[config.mk]
export PLATFORM = asap7
export DESIGN_NAME = rr_arb_mux
export DESIGN_NICKNAME = d
export VERILOG_FILES = /design/src/rtl/rr_arb_mux.sv
export SDC_FILE = /design/constraint.sdc
export NUM_CORES = 1
export LEC_CHECK = 0
export ABC_CLOCK_PERIOD_IN_PS = 265
export BUFFER_PORTS_ARGS = -buffer_cell BUFx2_ASAP7_75t_R
export CAP_MARGIN = 20
export CORE_MARGIN = 2.5
export CORE_UTILIZATION = 43
export CORNER = TC
export DETAILED_ROUTE_END_ITERATION = 7
export PLACE_DENSITY_LB_ADDON = 0.3
export SYNTH_ARGS = -nofsm -noshare
export SYNTH_HDL_FRONTEND = slang
export SYNTH_SLANG_ARGS = --single-unit
[constraint.sdc]
# times in ps, capacitances in fF
create_clock -name clk_i -period 265 [get_ports clk_i]
set_clock_uncertainty 10 [all_clocks]
set_input_delay 0 -clock clk_i [delete_from_list [all_inputs] [get_ports clk_i]]
set_output_delay 0 -clock clk_i [all_outputs]
set_load 2 [all_outputs]
[src/rtl/rr_arb_mux.sv]
// rr_arb_mux: N-channel round-robin arbitrating multiplexer with a single
// registered, valid/ready-handshaked output stage.
// Optional feature macro: ARB_MUX_LOCK_EN. When it is defined, the in_last_i
// port exists and a multi-beat burst holds the grant until its last beat.

`ifndef DATA_WIDTH
`define DATA_WIDTH 32
`endif

module rr_arb_mux #(
    parameter int WIDTH  = `DATA_WIDTH,
    parameter int NUM_CH = 3,
    localparam int SEL_W = $clog2(NUM_CH)
) (
    input  logic                    clk_i,
    input  logic                    rst_i,
    input  logic [NUM_CH-1:0]       in_valid_i,
    input  logic [NUM_CH*WIDTH-1:0] in_data_i,
`ifdef ARB_MUX_LOCK_EN
    input  logic [NUM_CH-1:0]       in_last_i,
`endif
    output logic [NUM_CH-1:0]       in_ready_o,
    output logic                    out_valid_o,
    output logic [WIDTH-1:0]        out_data_o,
    output logic [SEL_W-1:0]        out_sel_o,
    input  logic                    out_ready_i
);

    // Channel count and last index at the widths used by the scan arithmetic.
    localparam logic [SEL_W:0]   NUM_CH_W = (SEL_W+1)'(NUM_CH);
    localparam logic [SEL_W-1:0] LAST_CH  = SEL_W'(NUM_CH - 1);

    // Channel that follows c in round-robin order (wraps after the last one).
    function automatic logic [SEL_W-1:0] next_ch(input logic [SEL_W-1:0] c);
        logic [SEL_W-1:0] n;
        if (c == LAST_CH) begin
            n = '0;
        end else begin
            n = c + SEL_W'(1);
        end
        return n;
    endfunction

    logic                    out_valid_q, out_valid_d;
    logic [WIDTH-1:0]        out_data_q,  out_data_d;
    logic [SEL_W-1:0]        out_sel_q,   out_sel_d;
    logic [SEL_W-1:0]        ptr_q,       ptr_d;
`ifdef ARB_MUX_LOCK_EN
    logic                    lock_vld_q,  lock_vld_d;
    logic [SEL_W-1:0]        lock_ch_q,   lock_ch_d;
`endif

    logic [WIDTH-1:0]        ch_data_s [NUM_CH];
    logic                    can_load_s;
    logic                    grant_vld_s;
    logic [SEL_W-1:0]        grant_idx_s;
    logic                    xfer_s;
    logic [NUM_CH-1:0]       in_ready_s;

    // Unpack the flat data bus into one word per channel.
    for (genvar g = 0; g < NUM_CH; g++) begin : g_unpack
        assign ch_data_s[g] = in_data_i[g*WIDTH +: WIDTH];
    end

    // The output register may accept a new beat when empty or draining now;
    // nothing is accepted while reset is asserted.
    assign can_load_s = (!out_valid_q || out_ready_i) && !rst_i;

    // Arbitration: first requester at or after ptr, or the locked channel.
    always_comb begin : arb_comb
        logic [SEL_W:0]   sum;
        logic [SEL_W-1:0] cand;
        logic             hit;
        grant_vld_s = 1'b0;
        grant_idx_s = '0;
        sum         = '0;
        cand        = '0;
        hit         = 1'b0;
`ifdef ARB_MUX_LOCK_EN
        if (lock_vld_q) begin
            // A locked burst owns the port even while its channel idles.
            grant_vld_s = in_valid_i[lock_ch_q];
            grant_idx_s = lock_ch_q;
        end else begin
`endif
            for (int i = 0; i < NUM_CH; i++) begin
                sum         = {1'b0, ptr_q} + (SEL_W+1)'(i);
                sum         = (sum >= NUM_CH_W) ? (sum - NUM_CH_W) : sum;
                cand        = sum[SEL_W-1:0];
                hit         = in_valid_i[cand] && !grant_vld_s;
                grant_idx_s = hit ? cand : grant_idx_s;
                grant_vld_s = grant_vld_s || hit;
            end
`ifdef ARB_MUX_LOCK_EN
        end
`endif
    end

    // One-hot accept toward the winning channel; zero when nothing can move.
    always_comb begin
        in_ready_s = '0;
        if (grant_vld_s && can_load_s) begin
            in_ready_s[grant_idx_s] = 1'b1;
        end else begin
            in_ready_s = '0;
        end
    end

    assign xfer_s = grant_vld_s && can_load_s;

    // Next state of the output register, pointer and lock.
    always_comb begin
        out_valid_d = out_valid_q;
        out_data_d  = out_data_q;
        out_sel_d   = out_sel_q;
        ptr_d       = ptr_q;
`ifdef ARB_MUX_LOCK_EN
        lock_vld_d  = lock_vld_q;
        lock_ch_d   = lock_ch_q;
`endif
        if (xfer_s) begin
            out_valid_d = 1'b1;
            out_data_d  = ch_data_s[grant_idx_s];
            out_sel_d   = grant_idx_s;
`ifdef ARB_MUX_LOCK_EN
            if (!in_last_i[grant_idx_s]) begin
                // Mid-burst: hold the grant, keep the pointer where it is.
                lock_vld_d = 1'b1;
                lock_ch_d  = grant_idx_s;
                ptr_d      = ptr_q;
            end else begin
                lock_vld_d = 1'b0;
                ptr_d      = next_ch(grant_idx_s);
            end
`else
            ptr_d       = next_ch(grant_idx_s);
`endif
        end else if (out_ready_i) begin
            out_valid_d = 1'b0;
        end else begin
            out_valid_d = out_valid_q;
        end
    end

    // State registers; reset discards any held beat immediately.
    always_ff @(posedge clk_i or posedge rst_i) begin
        if (rst_i) begin
            out_valid_q <= 1'b0;
            out_data_q  <= '0;
            out_sel_q   <= '0;
            ptr_q       <= '0;
`ifdef ARB_MUX_LOCK_EN
            lock_vld_q  <= 1'b0;
            lock_ch_q   <= '0;
`endif
        end else begin
            out_valid_q <= out_valid_d;
            out_data_q  <= out_data_d;
            out_sel_q   <= out_sel_d;
            ptr_q       <= ptr_d;
`ifdef ARB_MUX_LOCK_EN
            lock_vld_q  <= lock_vld_d;
            lock_ch_q   <= lock_ch_d;
`endif
        end
    end

    assign in_ready_o  = in_ready_s;
    assign out_valid_o = out_valid_q;
    assign out_data_o  = out_data_q;
    assign out_sel_o   = out_sel_q;

endmodule

; ---- After elaboration in Yosys (flattened, before gate mapping)
; Index checks and enable logic that the tools add are counted.
; Widths: inputs -> output; s select.
[word_totals]
ff_bits = 37
input_bits = 102
output_inout_bits = 38
elab_cells = 55
[op_classes]
addsub = 6
n_reduce_logical = 13
bitwise = 1
order_cmp = 9
muxes = 21
n_eq_ne = 1
[ops]
columns = operator, n
row1 = $bmux 32 s2, 1
row2 = $mux 32, 2
row3 = $mux 2, 7
row4 = $lt 2x3->1 const B, 4
row5 = $bmux 1 s2, 3
row6 = $ge 3x2->1 const B, 2
row7 = $mux 1, 6
row8 = $sub 2x2->2 const B, 3
row9 = $logic_and 1x1->1, 5
row10 = $logic_not 1->1, 4
row11 = $add 2x1->3 const B, 1
row12 = $add 2x2->3 const B, 1
row13 = $ge 3x3->1 const B, 1
row14 = $logic_or 1x1->1, 3
row15 = $mux 3, 1
row16 = $not 2->3, 1
row17 = $add 2x1->2 const B, 1
row18 = $demux 1 s2, 1
row19 = $eq 2x2->1 const B, 1
row20 = $ge 2x1->1 const B, 1
row21 = $ge 2x2->1 const B, 1
row22 = $reduce_bool 2->1, 1

; ---- Logic depth before layout (Yosys ltp)
; Gate-level depths: netlist of run 1.
[depth]
depth_word = 15
mapped_depth = 6
depth_no_buf = 5

; ---- Worst setup path after synthesis of run 1
; Ideal clock, no wire load.
[synth_timing]
kind = in2reg
from = input rst_i
to = register out_data_q[24] (netlist: out_data_o[24])
arrival_ps = 272.4
stages = 6
required_time_ps = 233.7
setup_slack_ps = -38.8
path_buffers = 2
setup_time_ps = 21.3
cell_sequence = INVx1 > OA211x2 > BUFx6f > INVx3 > BUFx2 > AO221x1
[synth_between]
elab_chain_cells = 3
[synth_rtl]
columns = item, line_no
row1 = "start, declared", 16  ; input logic rst_i,
row2 = $logic_not 1->1 (no source line), --
row3 = $logic_and 1x1->1, 67  ; assign can_load_s = (!out_valid_q || out_ready_i) && !rst_i;
row4 = $logic_and 1x1->1, 109  ; assign xfer_s = grant_vld_s && can_load_s;
row5 = "end signal, assigned", 158  ; out_data_q <= out_data_d;
row6 = "end, declared", 45  ; logic [WIDTH-1:0] out_data_q, out_data_d;
; Every way passes these cells.
; A chain may end at the register's enable or synchronous reset.

==> impl_results.md, run 1 <==
* Critical path peak fanout at 5
* Worst Hold Class: in -> reg
* CTS clk-pin slew, worst paths at roughly 34 ps
* Dpl cell area at 46.69 um^2
* Main synth FF type: DFFASRHQNx1
* Gpl congestion at around 0.55
* Cells after DPL at ~470
* Antenna diodes at 0
* Leak at around 0.045 uW
* Worst Setup End Kind: output pin
* Asr flop ratio synth at 1.000
* Die footprint at between 150 and 200 um^2
* Crit path max-delay family: flip-flops
* Worst path bufs/invs at 3
* Utilization after layout at 0.8048
* Longest Clk Path Bufs at 2
* Initial core utilization at 0.4459
* I/O pin cnt at 140
* Area growth syn-to-layout at 80.48%
* Setup WS post-layout at -10.24 ps
* Final max-slew violation count at 0
* Die height at between 10 and 15 um
* Post-Route WL at 1.445 mm
* Crit start category: register
* Largest cells by area after synthesis: DFFASRHQNx1, AO221x1, AO22x1, AND2x2, AND3x1
* Final setup vio count at 35
* Max-Cap Viols at 0
* Residual DRC at 0
* Worst-margin pin slew at 109.7 ps
* Fmax at between 3 and 4 GHz
* IO Port Bufs at approximately 140
* Flops & latches, synth at 36
* Seq/Total Area, Yosys at 0.4024
* CP max-delay cell: DFFASRHQNx1
* Final worst-path cycle share at 1.039
* Syn Inst Count at 247
* Worst-skew pair later-pin latency at roughly 51 ps
* Critical Path RT at about 260 ps
* HPWL after detailed placement at about 940 um
* Vias in the first global route at 3,685
* Num CTS Buffers at 5
* Most frequent cell after synthesis: INVx1
* DRT iter0 DRCs at approximately 110
* Non-Filler Instances at roughly 660
* WP data arrival at around 270 ps
* Wire per inst at 2.176 um
* CTS root buffer: BUFx2
* CTS tree: built
* Global-route wire length before repair at roughly 1.9 mm
* DRT antenna net count at 0
* Commonest cells in the netlist: INVx1, DFFASRHQNx1, AND2x2, AO22x1
* Row count at 32
* Fillers at roughly 350
* Final hold viol count at 0
* Avg Inst Size Synth at 0.1373 um^2
* Crit path time final at between 200 and 300 ps
* VDD IR max at roughly 3.6 mV
* Core Area at around 76 um^2
* Largest stage delay on the critical path at approximately 73 ps
* Synthesis Warnings at 1
* Final #Nets at 702
* Synth area leader: DFFASRHQNx1
* RSZ-0062 raised after global routing: yes
* Die X at 13.88 um
* Distinct cells, synth at 22
* Syn Std Cell Area at approximately 34 um^2
* Remaining Overflow, GRT at 0
* PD cells at approximately 10,000 nW/um^2
* Final instance area at about 61 um^2
* Normalized max-slew margin at 0.6573
* Via count at 4,156
* Crit path cell chain: INVx3, AO21x1, AO221x2, BUFx6f, AND3x1, BUFx3
* Pin count of the biggest net entering global routing at 38
* Pre-CTS WS at between 10 and 15 ps
* Status: finished with violations
* Share of layout cells above drive strength 1 at 0.6383
* Synth top area share at 0.4024
* CTS sink count at 36
* CTS H-Tree Depth at 2
* TritonRoute pass-1 iters at 4
* Gr usage total at 0.07780
* Failing checks: setup timing
* Via density at roughly 6.3
* Crit Path Class: reg -> out
[through the flow]
stage / power, uW / setup TNS [ps] / hold slack [ps]
finish: 624.6 / -174.0 / 1.384
global placement: 471.3 / 0 / 20.50
detailed placement: 474.9 / 0 / 21.45
CTS: 603.2 / -51.79 / -24.25
global route: 646.1 / -392.2 / -0.1291
floorplan: 379.9 / 0 / 2.391
[path summary, 6_finish.rpt]
check,from,end,slack [ps],cells past startpoint
min in group asynchronous,rst_i,out_data_o[19],13,5
max,out_sel_o[0],in_ready_o[0],-10,6
max in group asynchronous,rst_i,out_data_o[6],201,5
min,in_data_i[95],out_data_o[31],1,5
min reg2reg,out_sel_o[1],out_sel_o[1],60,2
max reg2reg,out_sel_o[0],out_data_o[21],-7,8
[flip-flops by register name, indices dropped and copies added, names as in the netlist]
register,cells
out_data_o,32
out_sel_o,2
out_valid_o,1
ptr_q,1
[placed cells by master, fill, tap and decap left out]
cell         instances
BUFx6f               7
BUFx8                2
BUFx3               15
AOI21x1              2
INVx1               38
OR3x1                2
OA22x2               1
OA21x2               1
TIEHIx1             36
AO22x2               1
BUFx2              317
OA211x2              1
AND3x1              32
AO22x1              32
INVx4                1
AO221x1             32
NAND2x1              1
AO221x2              1
NOR2x1               1
INVx3                1
DFFASRHQNx1         36
INVx2                1
AND2x4               2
AND2x2              32
AO21x1               5
[where the power goes]
group | switching, uW | leakage [uW] | internal [uW]
Combinational | 155 | 0.0378 | 170
Sequential | 13.9 | 0.00608 | 191
Clock | 50.6 | 0.000819 | 44.5
[logic make-up after synthesis]
kind of cell / synth area share
compound gates: 0.3005
flops: 0.4024
simple gates: 0.1823
buf+inv: 0.1135
other cells: 0.001290
[worst register-to-register path, stage by stage (launching register included)]
cell,delay [ps]
DFFASRHQNx1,71
INVx3,15
BUFx3,21
BUFx3,18
AOI21x1,18
BUFx6f,30
AND2x2,26
AO22x1,22
AO221x1,25
[per-layer routing]
metal	up-vias	share of wire	routed length (um)	GRT usage
M1	1555	-	-	-
M3	413	0.49	702	0.1584
M6	0	0	0	0
M4	114	0.14	203	0.04535
M5	0	0.11	160	0.05946
M2	2074	0.26	379	0.1205
M7	-	0	0	0
[layout make-up]
class                           count  area (um^2)  area share
Clock buffer                        7       0.7144     0.01167
Timing Repair Buffer              334        25.08      0.4097
Tie cell                           36        1.575     0.02573
Tap cell                           64        1.866     0.03049
Multi-Input combinational cell    146        16.45      0.2687
Sequential cell                    36        13.65      0.2230
Inverter                           41        1.881     0.03073
[repair_timing]
action | in CTS | in global routing
pin swaps | 4 | 1
setup endpoints to repair | 3 | 35
resized for setup | 9 | 5
gates cloned | 1 | 0
hold buffers | 102 | 74
hold endpoints to repair | 69 | 33
setup buffers | 6 | 0
(Power assumes the default switching activity.)
==> run 2, diff against run 1 <==
--- a/config.mk
+++ b/config.mk
@@ -5,14 +5,16 @@
 export SDC_FILE = /design/constraint.sdc
 export NUM_CORES = 1
 export LEC_CHECK = 0
-export ABC_CLOCK_PERIOD_IN_PS = 265
+export ABC_CLOCK_PERIOD_IN_PS = 320
 export BUFFER_PORTS_ARGS = -buffer_cell BUFx2_ASAP7_75t_R
 export CAP_MARGIN = 20
 export CORE_MARGIN = 2.5
-export CORE_UTILIZATION = 43
+export CORE_UTILIZATION = 51
 export CORNER = TC
 export DETAILED_ROUTE_END_ITERATION = 7
+export MAX_ROUTING_LAYER = M5
 export PLACE_DENSITY_LB_ADDON = 0.3
+export RECOVER_POWER = 50
 export SYNTH_ARGS = -nofsm -noshare
 export SYNTH_HDL_FRONTEND = slang
 export SYNTH_SLANG_ARGS = --single-unit
==> constraint.sdc (replaced) <==
# times in ps, capacitances in fF
create_clock -name clk_i -period 320 [get_ports clk_i]
set_clock_uncertainty 10 [all_clocks]
set_input_delay 0 -clock clk_i [delete_from_list [all_inputs] [get_ports clk_i]]
set_output_delay 0 -clock clk_i [all_outputs]
set_load 2 [all_outputs]
==> run 2 against run 1 <==
Effect of this change:
- the run now ends clean
- power fell by 16%
- via count fell by 2.3%
- routed wire length rose by 4.2%
- combinational power fell by 14%
- register-to-register slack improved by 24 ps
- critical path depth fell by 1
- design area fell by 6.5%
==> impl_results.md, run 2 (synthesis gave the netlist of run 1 again) <==
* Routed M2 length at 381 um (+0.53%)
* Wire per inst at 2.445 um (+12%)
* Via count at 4,062 (-2.3%)
* Dpl cell area at 46.06 um^2 (-1.3%)
* Post-CTS Setup Repair Bufs at 0 (-6)
* Largest stage delay on the critical path at 74 ps (about the same)
* IO Port Bufs at 139 (unchanged)
* Leak at 0.04052 uW (-9.5%)
* DRT iter0 DRCs at 178 (+56%)
* VDD IR max at 2.793 mV (-22%)
* Final setup vio count at 0 (-100%)
* Num CTS Buffers at 5 (unchanged)
* Multi-input logic area at 16.53 um^2 (+0.53%)
* CTS clk-pin slew, worst paths at 35 ps (about the same)
* Longest Clk Path Bufs at 2 (unchanged)
* Fmax at around 3.2 GHz
* Core Area at 63.42 um^2 (-17%)
* CTS tree: built
* Worst Setup End Kind: output pin
* Fillers at 238 (-31%)
* RSZ-0062 raised after global routing: no
* TritonRoute pass-1 iters at 4 (unchanged)
* DRT antenna net count at 0 (unchanged)
* Crit path time final at a little over 300 ps
* Antenna diodes at 0 (unchanged)
* Max reg flops at 32 (unchanged)
* Max-Cap Viols at 0 (unchanged)
* Row count at 29 (-9.4%)
* Total power at 525.5 uW (-16%)
* Die X at 13.15 um (-5.2%)
* M3 WL at 715 um (+1.9%)
* Die footprint at 173.0 um^2 (-10%)
* Die height at 13.15 um (-5.2%)
* Worst-skew pair later-pin latency at 53 ps (+3 ps)
* Final instance area at 57.24 um^2 (-6.5%)
* Status: completed
* Initial core utilization at 0.5347 (+0.08878)
* WL M4 at 245 um (+21%)
* Final hold viol count at 0 (unchanged)
* Area growth syn-to-layout at 68.79%
* Final worst-path cycle share at 0.9717
* Residual DRC at 0 (unchanged)
* I/O pin cnt at 140 (unchanged)
* Vias in the first global route at 3,685 (unchanged)
* Worst-margin pin slew at 160.4 ps (+50.70 ps)
* Remaining Overflow, GRT at 0 (unchanged)
* WP data arrival at 301 ps (+36 ps)
* Normalized max-slew margin at 0.4989 (-0.1584)
* Global-route wire length before repair at 2.046 mm (+7.5%)
* Crit Path Class: reg -> out
* CTS sink count at 36 (unchanged)
* Worst Hold Class: in -> reg
* Via density at 6.594 (+5.4%)
* Crit start category: register
* Final max-slew violation count at 0 (unchanged)
* Gr usage total at 0.1213 (+0.04352)
* CTS H-Tree Depth at 2 (unchanged)
* CP max-delay cell: DFFASRHQNx1
* Register area at 13.65 um^2 (unchanged)
* Setup TNS Final at 0 ps (+174.0 ps)
* CTS root buffer: BUFx2
* Critical Path RT at 310 ps (+55 ps)
* Crit path cell chain: INVx3, AO21x1, AO221x2, AND3x1, BUFx2
* PD cells at 9181 nW/um^2 (-10%)
* Most frequent cells in the layout: BUFx2, INVx1, DFFASRHQNx1, TIEHIx1
* Share of layout cells above drive strength 1 at 0.6075 (-0.03081)
* Commonest non-fill, non-tap cell in the layout: BUFx2
* HPWL after detailed placement at 917.4 um (-2.0%)
* Pin count of the biggest net entering global routing at 38 (unchanged)
* Critical path peak fanout at 17 (+12)
* Post-Route WL at 1.506 mm (+4.2%)
* Gpl congestion at 0.5681 (+3.5%)
* Final #Nets at 659 (-6.1%)
-- run 2: layer usage --
metal / GRT usage / part of all wire / vias to the layer above
M1: - / - / 1474
M2: 0.1526 / 0.25 / 2002
M3: 0.1902 / 0.47 / 480
M4: 0.05179 / 0.16 / 106
M5: 0.06284 / 0.11 / 0
M6: - / 0 / 0
M7: - / 0 / -
-- run 2: timing repair --
action	in CTS	in global routing
endpoints found under the setup margin	1	6
hold buffers	101	41
hold endpoints to repair	69	69
gates resized for setup	0	1
cloned	1	0
-- run 2: metrics by stage --
step                  util  std cells  worst slack (ps)  hold slack, ps
finish              0.9025        616             9.058           5.072
global route        0.9025        616             1.770           3.322
CTS                 0.8554        575             12.55          -30.87
detailed placement  0.7262        465             38.47           21.55
global placement    0.7262        465             42.37           21.04
floorplan                -        282             16.22           2.391
-- run 2: worst paths after layout --
check	to	depth (start not counted)	slack (ps)	from
min in group asynchronous	out_sel_o[1]	5	31	rst_i
worst max register to register	out_data_o[26]	8	16	ptr_q[0]
worst max-delay path	in_ready_o[0]	5	9	out_sel_o[0]
worst min register to register	out_sel_o[1]	2	59	out_sel_o[1]
max in group asynchronous	out_data_o[5]	5	234	rst_i
worst min-delay path	out_valid_o	4	5	in_valid_i[1]
-- run 2: power breakdown --
part | switching [uW] | internal [uW]
clock network | 44.0 | 32.4
logic | 134 | 144
registers | 12.8 | 158
total | 191 | 334
-- run 2: final cells by class --
type                       count  area share
clock buffer                   8     0.01197
sequential                    36      0.2384
tie                           36     0.02751
multi-input combinational    147      0.2888
timing repair buffer         290      0.3714
inverter                      41     0.03235
tap                           58     0.02955
-- run 2: worst max-delay path: cells and delay by family, from the launching register on --
kind | cells | cell delay, ps
AO/OA/AOI/OAI | 2 | 89
flip-flops | 1 | 74
buffers and inverters | 2 | 46
AND/OR/NAND/NOR | 1 | 38
==> run 3, diff against run 2 <==
--- a/config.mk
+++ b/config.mk
@@ -8,8 +8,10 @@
 export ABC_CLOCK_PERIOD_IN_PS = 320
 export BUFFER_PORTS_ARGS = -buffer_cell BUFx2_ASAP7_75t_R
 export CAP_MARGIN = 20
+export CELL_PAD_IN_SITES_DETAIL_PLACEMENT = 1
+export CELL_PAD_IN_SITES_GLOBAL_PLACEMENT = 1
 export CORE_MARGIN = 2.5
-export CORE_UTILIZATION = 51
+export CORE_UTILIZATION = 38
 export CORNER = TC
 export DETAILED_ROUTE_END_ITERATION = 7
 export MAX_ROUTING_LAYER = M5
==> run 3 against run 2 <==
Effect of this change:
- design area grew 1.1%
- flip-flop and latch count is the same
- critical endpoint unchanged
- register-to-register slack lost 2 ps
- largest power group unchanged
- non-clock buffer count grew 3
- worst hold slack lost 1.1 ps
- routed wire length grew 14%
- sequential power is essentially flat
- setup slack gained 1.6 ps
- sequential share of layout area shrank 0.25 points
- critical path type unchanged
- count of clock-buffer cells in the layout is the same
- global-route usage shrank 1.3 points
==> impl_results.md, run 3 (synthesis gave the netlist of run 1 again) <==
* Hold EP: out_valid_o
* CTS sink count at 36 (unchanged)
* Gpl congestion at 0.5678 (about the same)
* R2R Path Start: out_valid_o
* Fmax at 3.233 GHz (+0.52%)
* Crit path max-delay family: buffers and inverters
* Worst Setup End Kind: output pin
* Die X at 14.45 um (+9.8%)
* Status: completed
* Seq pwr share at 0.322 (-0.003)
* Final hold viol count at 0 (unchanged)
* DRT antenna net count at 0 (unchanged)
* Antenna diodes at 0 (unchanged)
* WP data arrival at 299 ps (-2 ps)
* Hold path startpoint: in_valid_i[2]
* Worst path bufs/invs at 2 (unchanged)
* FF-to-FF path depth at 6 (-2)
* Crit Path Class: reg -> out
* Final setup vio count at 0 (unchanged)
* Final worst-path cycle share at 0.9667 (-0.005034)
* Max reg flops at 32 (unchanged)
* DRT iter0 DRCs at 124 (-30%)
* Leak at 0.04114 uW (+1.5%)
* Wire per inst at 2.728 um (+12%)
* R2R Path End: out_data_o[15]
* Non-Filler Instances at 629 (+2.1%)
* Hold depth at 4 (unchanged)
* M3 WL at 877 um (+23%)
* Num CTS Buffers at 5 (unchanged)
* HPWL after detailed placement at 979.1 um (+6.7%)
* Largest stage delay on the critical path at 68 ps (-6 ps)
* Worst Hold Class: in -> reg
* Worst-skew pair later-pin latency at 54 ps (about the same)
* Utilization after layout at 0.6707 (-0.2318)
* Crit path cell chain: OA211x2, BUFx3, AND3x1, BUFx2
* Critical path peak fanout at 22 (+5)
* Crit path time final at 309.3 ps (-1.611 ps)
* Remaining Overflow, GRT at 0 (unchanged)
* Via count at 4,114 (+1.3%)
* Row count at 34 (+17%)
* Share of layout cells above drive strength 1 at 0.6096 (+0.002099)
* Via density at 6.541 (-0.81%)
* Die footprint at 208.7 um^2 (+21%)
* Post-Route WL at 1.716 mm (+14%)
* Residual DRC at 0 (unchanged)
* Cells after DPL at 474 (+1.9%)
* Most frequent cells in the layout: BUFx2, INVx1, DFFASRHQNx1, TIEHIx1
* Critical Path RT at 310 ps (about the same)
* CTS clk-pin slew, worst paths at 35 ps (about the same)
* Crit start category: register
* I/O pin cnt at 140 (unchanged)
* TritonRoute pass-1 iters at 4 (unchanged)
* Area growth syn-to-layout at 70.59%
* PD cells at 9186 nW/um^2 (about the same)
* CP max-delay cell: DFFASRHQNx1
* Final #Nets at 662 (+0.46%)
* Fillers at 775 (+230%)
* Final max-slew violation count at 0 (unchanged)
* Gr usage total at 0.1084 (-0.01295)
* WL M4 at 220 um (-10%)
* R2R Setup Slk at 14 ps (-2 ps)
* Setup TNS Final at 0 ps (unchanged)
* Clk pwr share at 0.145 (about the same)
* Net switching power at 195.3 uW (+2.1%)
* Global-route wire length before repair at 2.196 mm (+7.3%)
* Initial core utilization at 0.3932 (-0.1415)
* Worst-margin pin slew at 161.3 ps (+0.9278 ps)
* Pin count of the biggest net entering global routing at 38 (unchanged)
* Commonest non-fill, non-tap cell in the layout: BUFx2
* CTS H-Tree Depth at 2 (unchanged)
* VDD IR max at 2.433 mV (-13%)
* DR top layer: M5
* Vias in the first global route at 3,851 (+4.5%)
* Die height at 14.45 um (+9.8%)
* Int Power at 336.2 uW (+0.54%)
* Combinational Power Share at 0.533 (+0.003)
* CTS root buffer: BUFx2
* Core Area at 86.26 um^2 (+36%)
* CTS tree: built
* Max-Cap Viols at 0 (unchanged)
* Longest Clk Path Bufs at 2 (unchanged)
* IO Port Bufs at 139 (unchanged)
* Routed M2 length at 486 um (+28%)
* Sw frac at 0.3674 (+0.003689)
* RSZ-0062 raised after global routing: no
* Normalized max-slew margin at 0.4960 (-0.002899)
-- run 3: cell count changes in the layout (fill, tap and decap cells not counted), sizes merged --
cell	before	now
BUF	298	301
-- run 3: metal layers --
layer	vias to the layer above	track usage
M1	1480	-
M2	2166	0.1439
M3	382	0.1712
M4	86	0.04471
M5	0	0.04819
M6	0	-
M7	-	-
-- run 3: worst reg2reg max path: stages (launching register included) --
cell and delay [ps]:
DFFASRHQNx1 68, OA211x2 61, BUFx3 55, AND3x1 41, BUFx2 20, AO221x1 19
BUFx2 18
-- run 3: stage by stage --
| step | total power, uW | hold WS [ps] | area [um^2] | setup slack [ps] |
|---|---|---|---|---|
| floorplan | 314.7 | 2.391 | 35.44 | 16.22 |
| global placement | 386.2 | 19.96 | 46.26 | 38.15 |
| detailed placement | 388.9 | 22.54 | 46.26 | 33.42 |
| CTS | 507.0 | -32.23 | 54.46 | 8.748 |
| global route | 550.2 | 2.597 | 57.85 | 1.644 |
| finish | 531.5 | 3.978 | 57.85 | 10.67 |
-- run 3: how the worst max path moves through the flow --
stage                            start             end  slack [ps]  cells past startpoint
after detailed placement  out_sel_o[0]  out_data_o[14]          33                      5
after floorplan                  rst_i  out_data_o[24]          16                      6
final                      out_valid_o   in_ready_o[0]          11                      4
after CTS                 out_sel_o[0]   in_ready_o[0]           9                      5
after global routing       out_valid_o   in_ready_o[0]           2                      4
after global placement    out_sel_o[0]  out_data_o[30]          38                      5
-- run 3: repair_timing --
action                                  CTS  global route
endpoints found under the setup margin    1             8
hold buffers                            101            43
gates cloned                              1             0
gates resized for setup                   0             3
setup buffers                             0             2
endpoints found under the hold margin    69            68
-- run 3: cell type report --
class                   instances  area, um^2  area share
clock buffers                   8      0.6853     0.01184
inverters                      41       1.881     0.03251
multi-input cells             147       16.53      0.2858
flip-flops and latches         36       13.65      0.2359
well taps                      68       1.983     0.03427
tie cells                      36       1.575     0.02722
repair buffers                293       21.55      0.3725
-- run 3: power by group through the flow --
stage,sequential (uW),combinational [uW],clock (uW)
floorplan,171,143,0
global placement,173,214,0
detailed placement,173,216,0
CTS,170,260,77.1
global route,172,297,81.1
finish,171,283,76.9
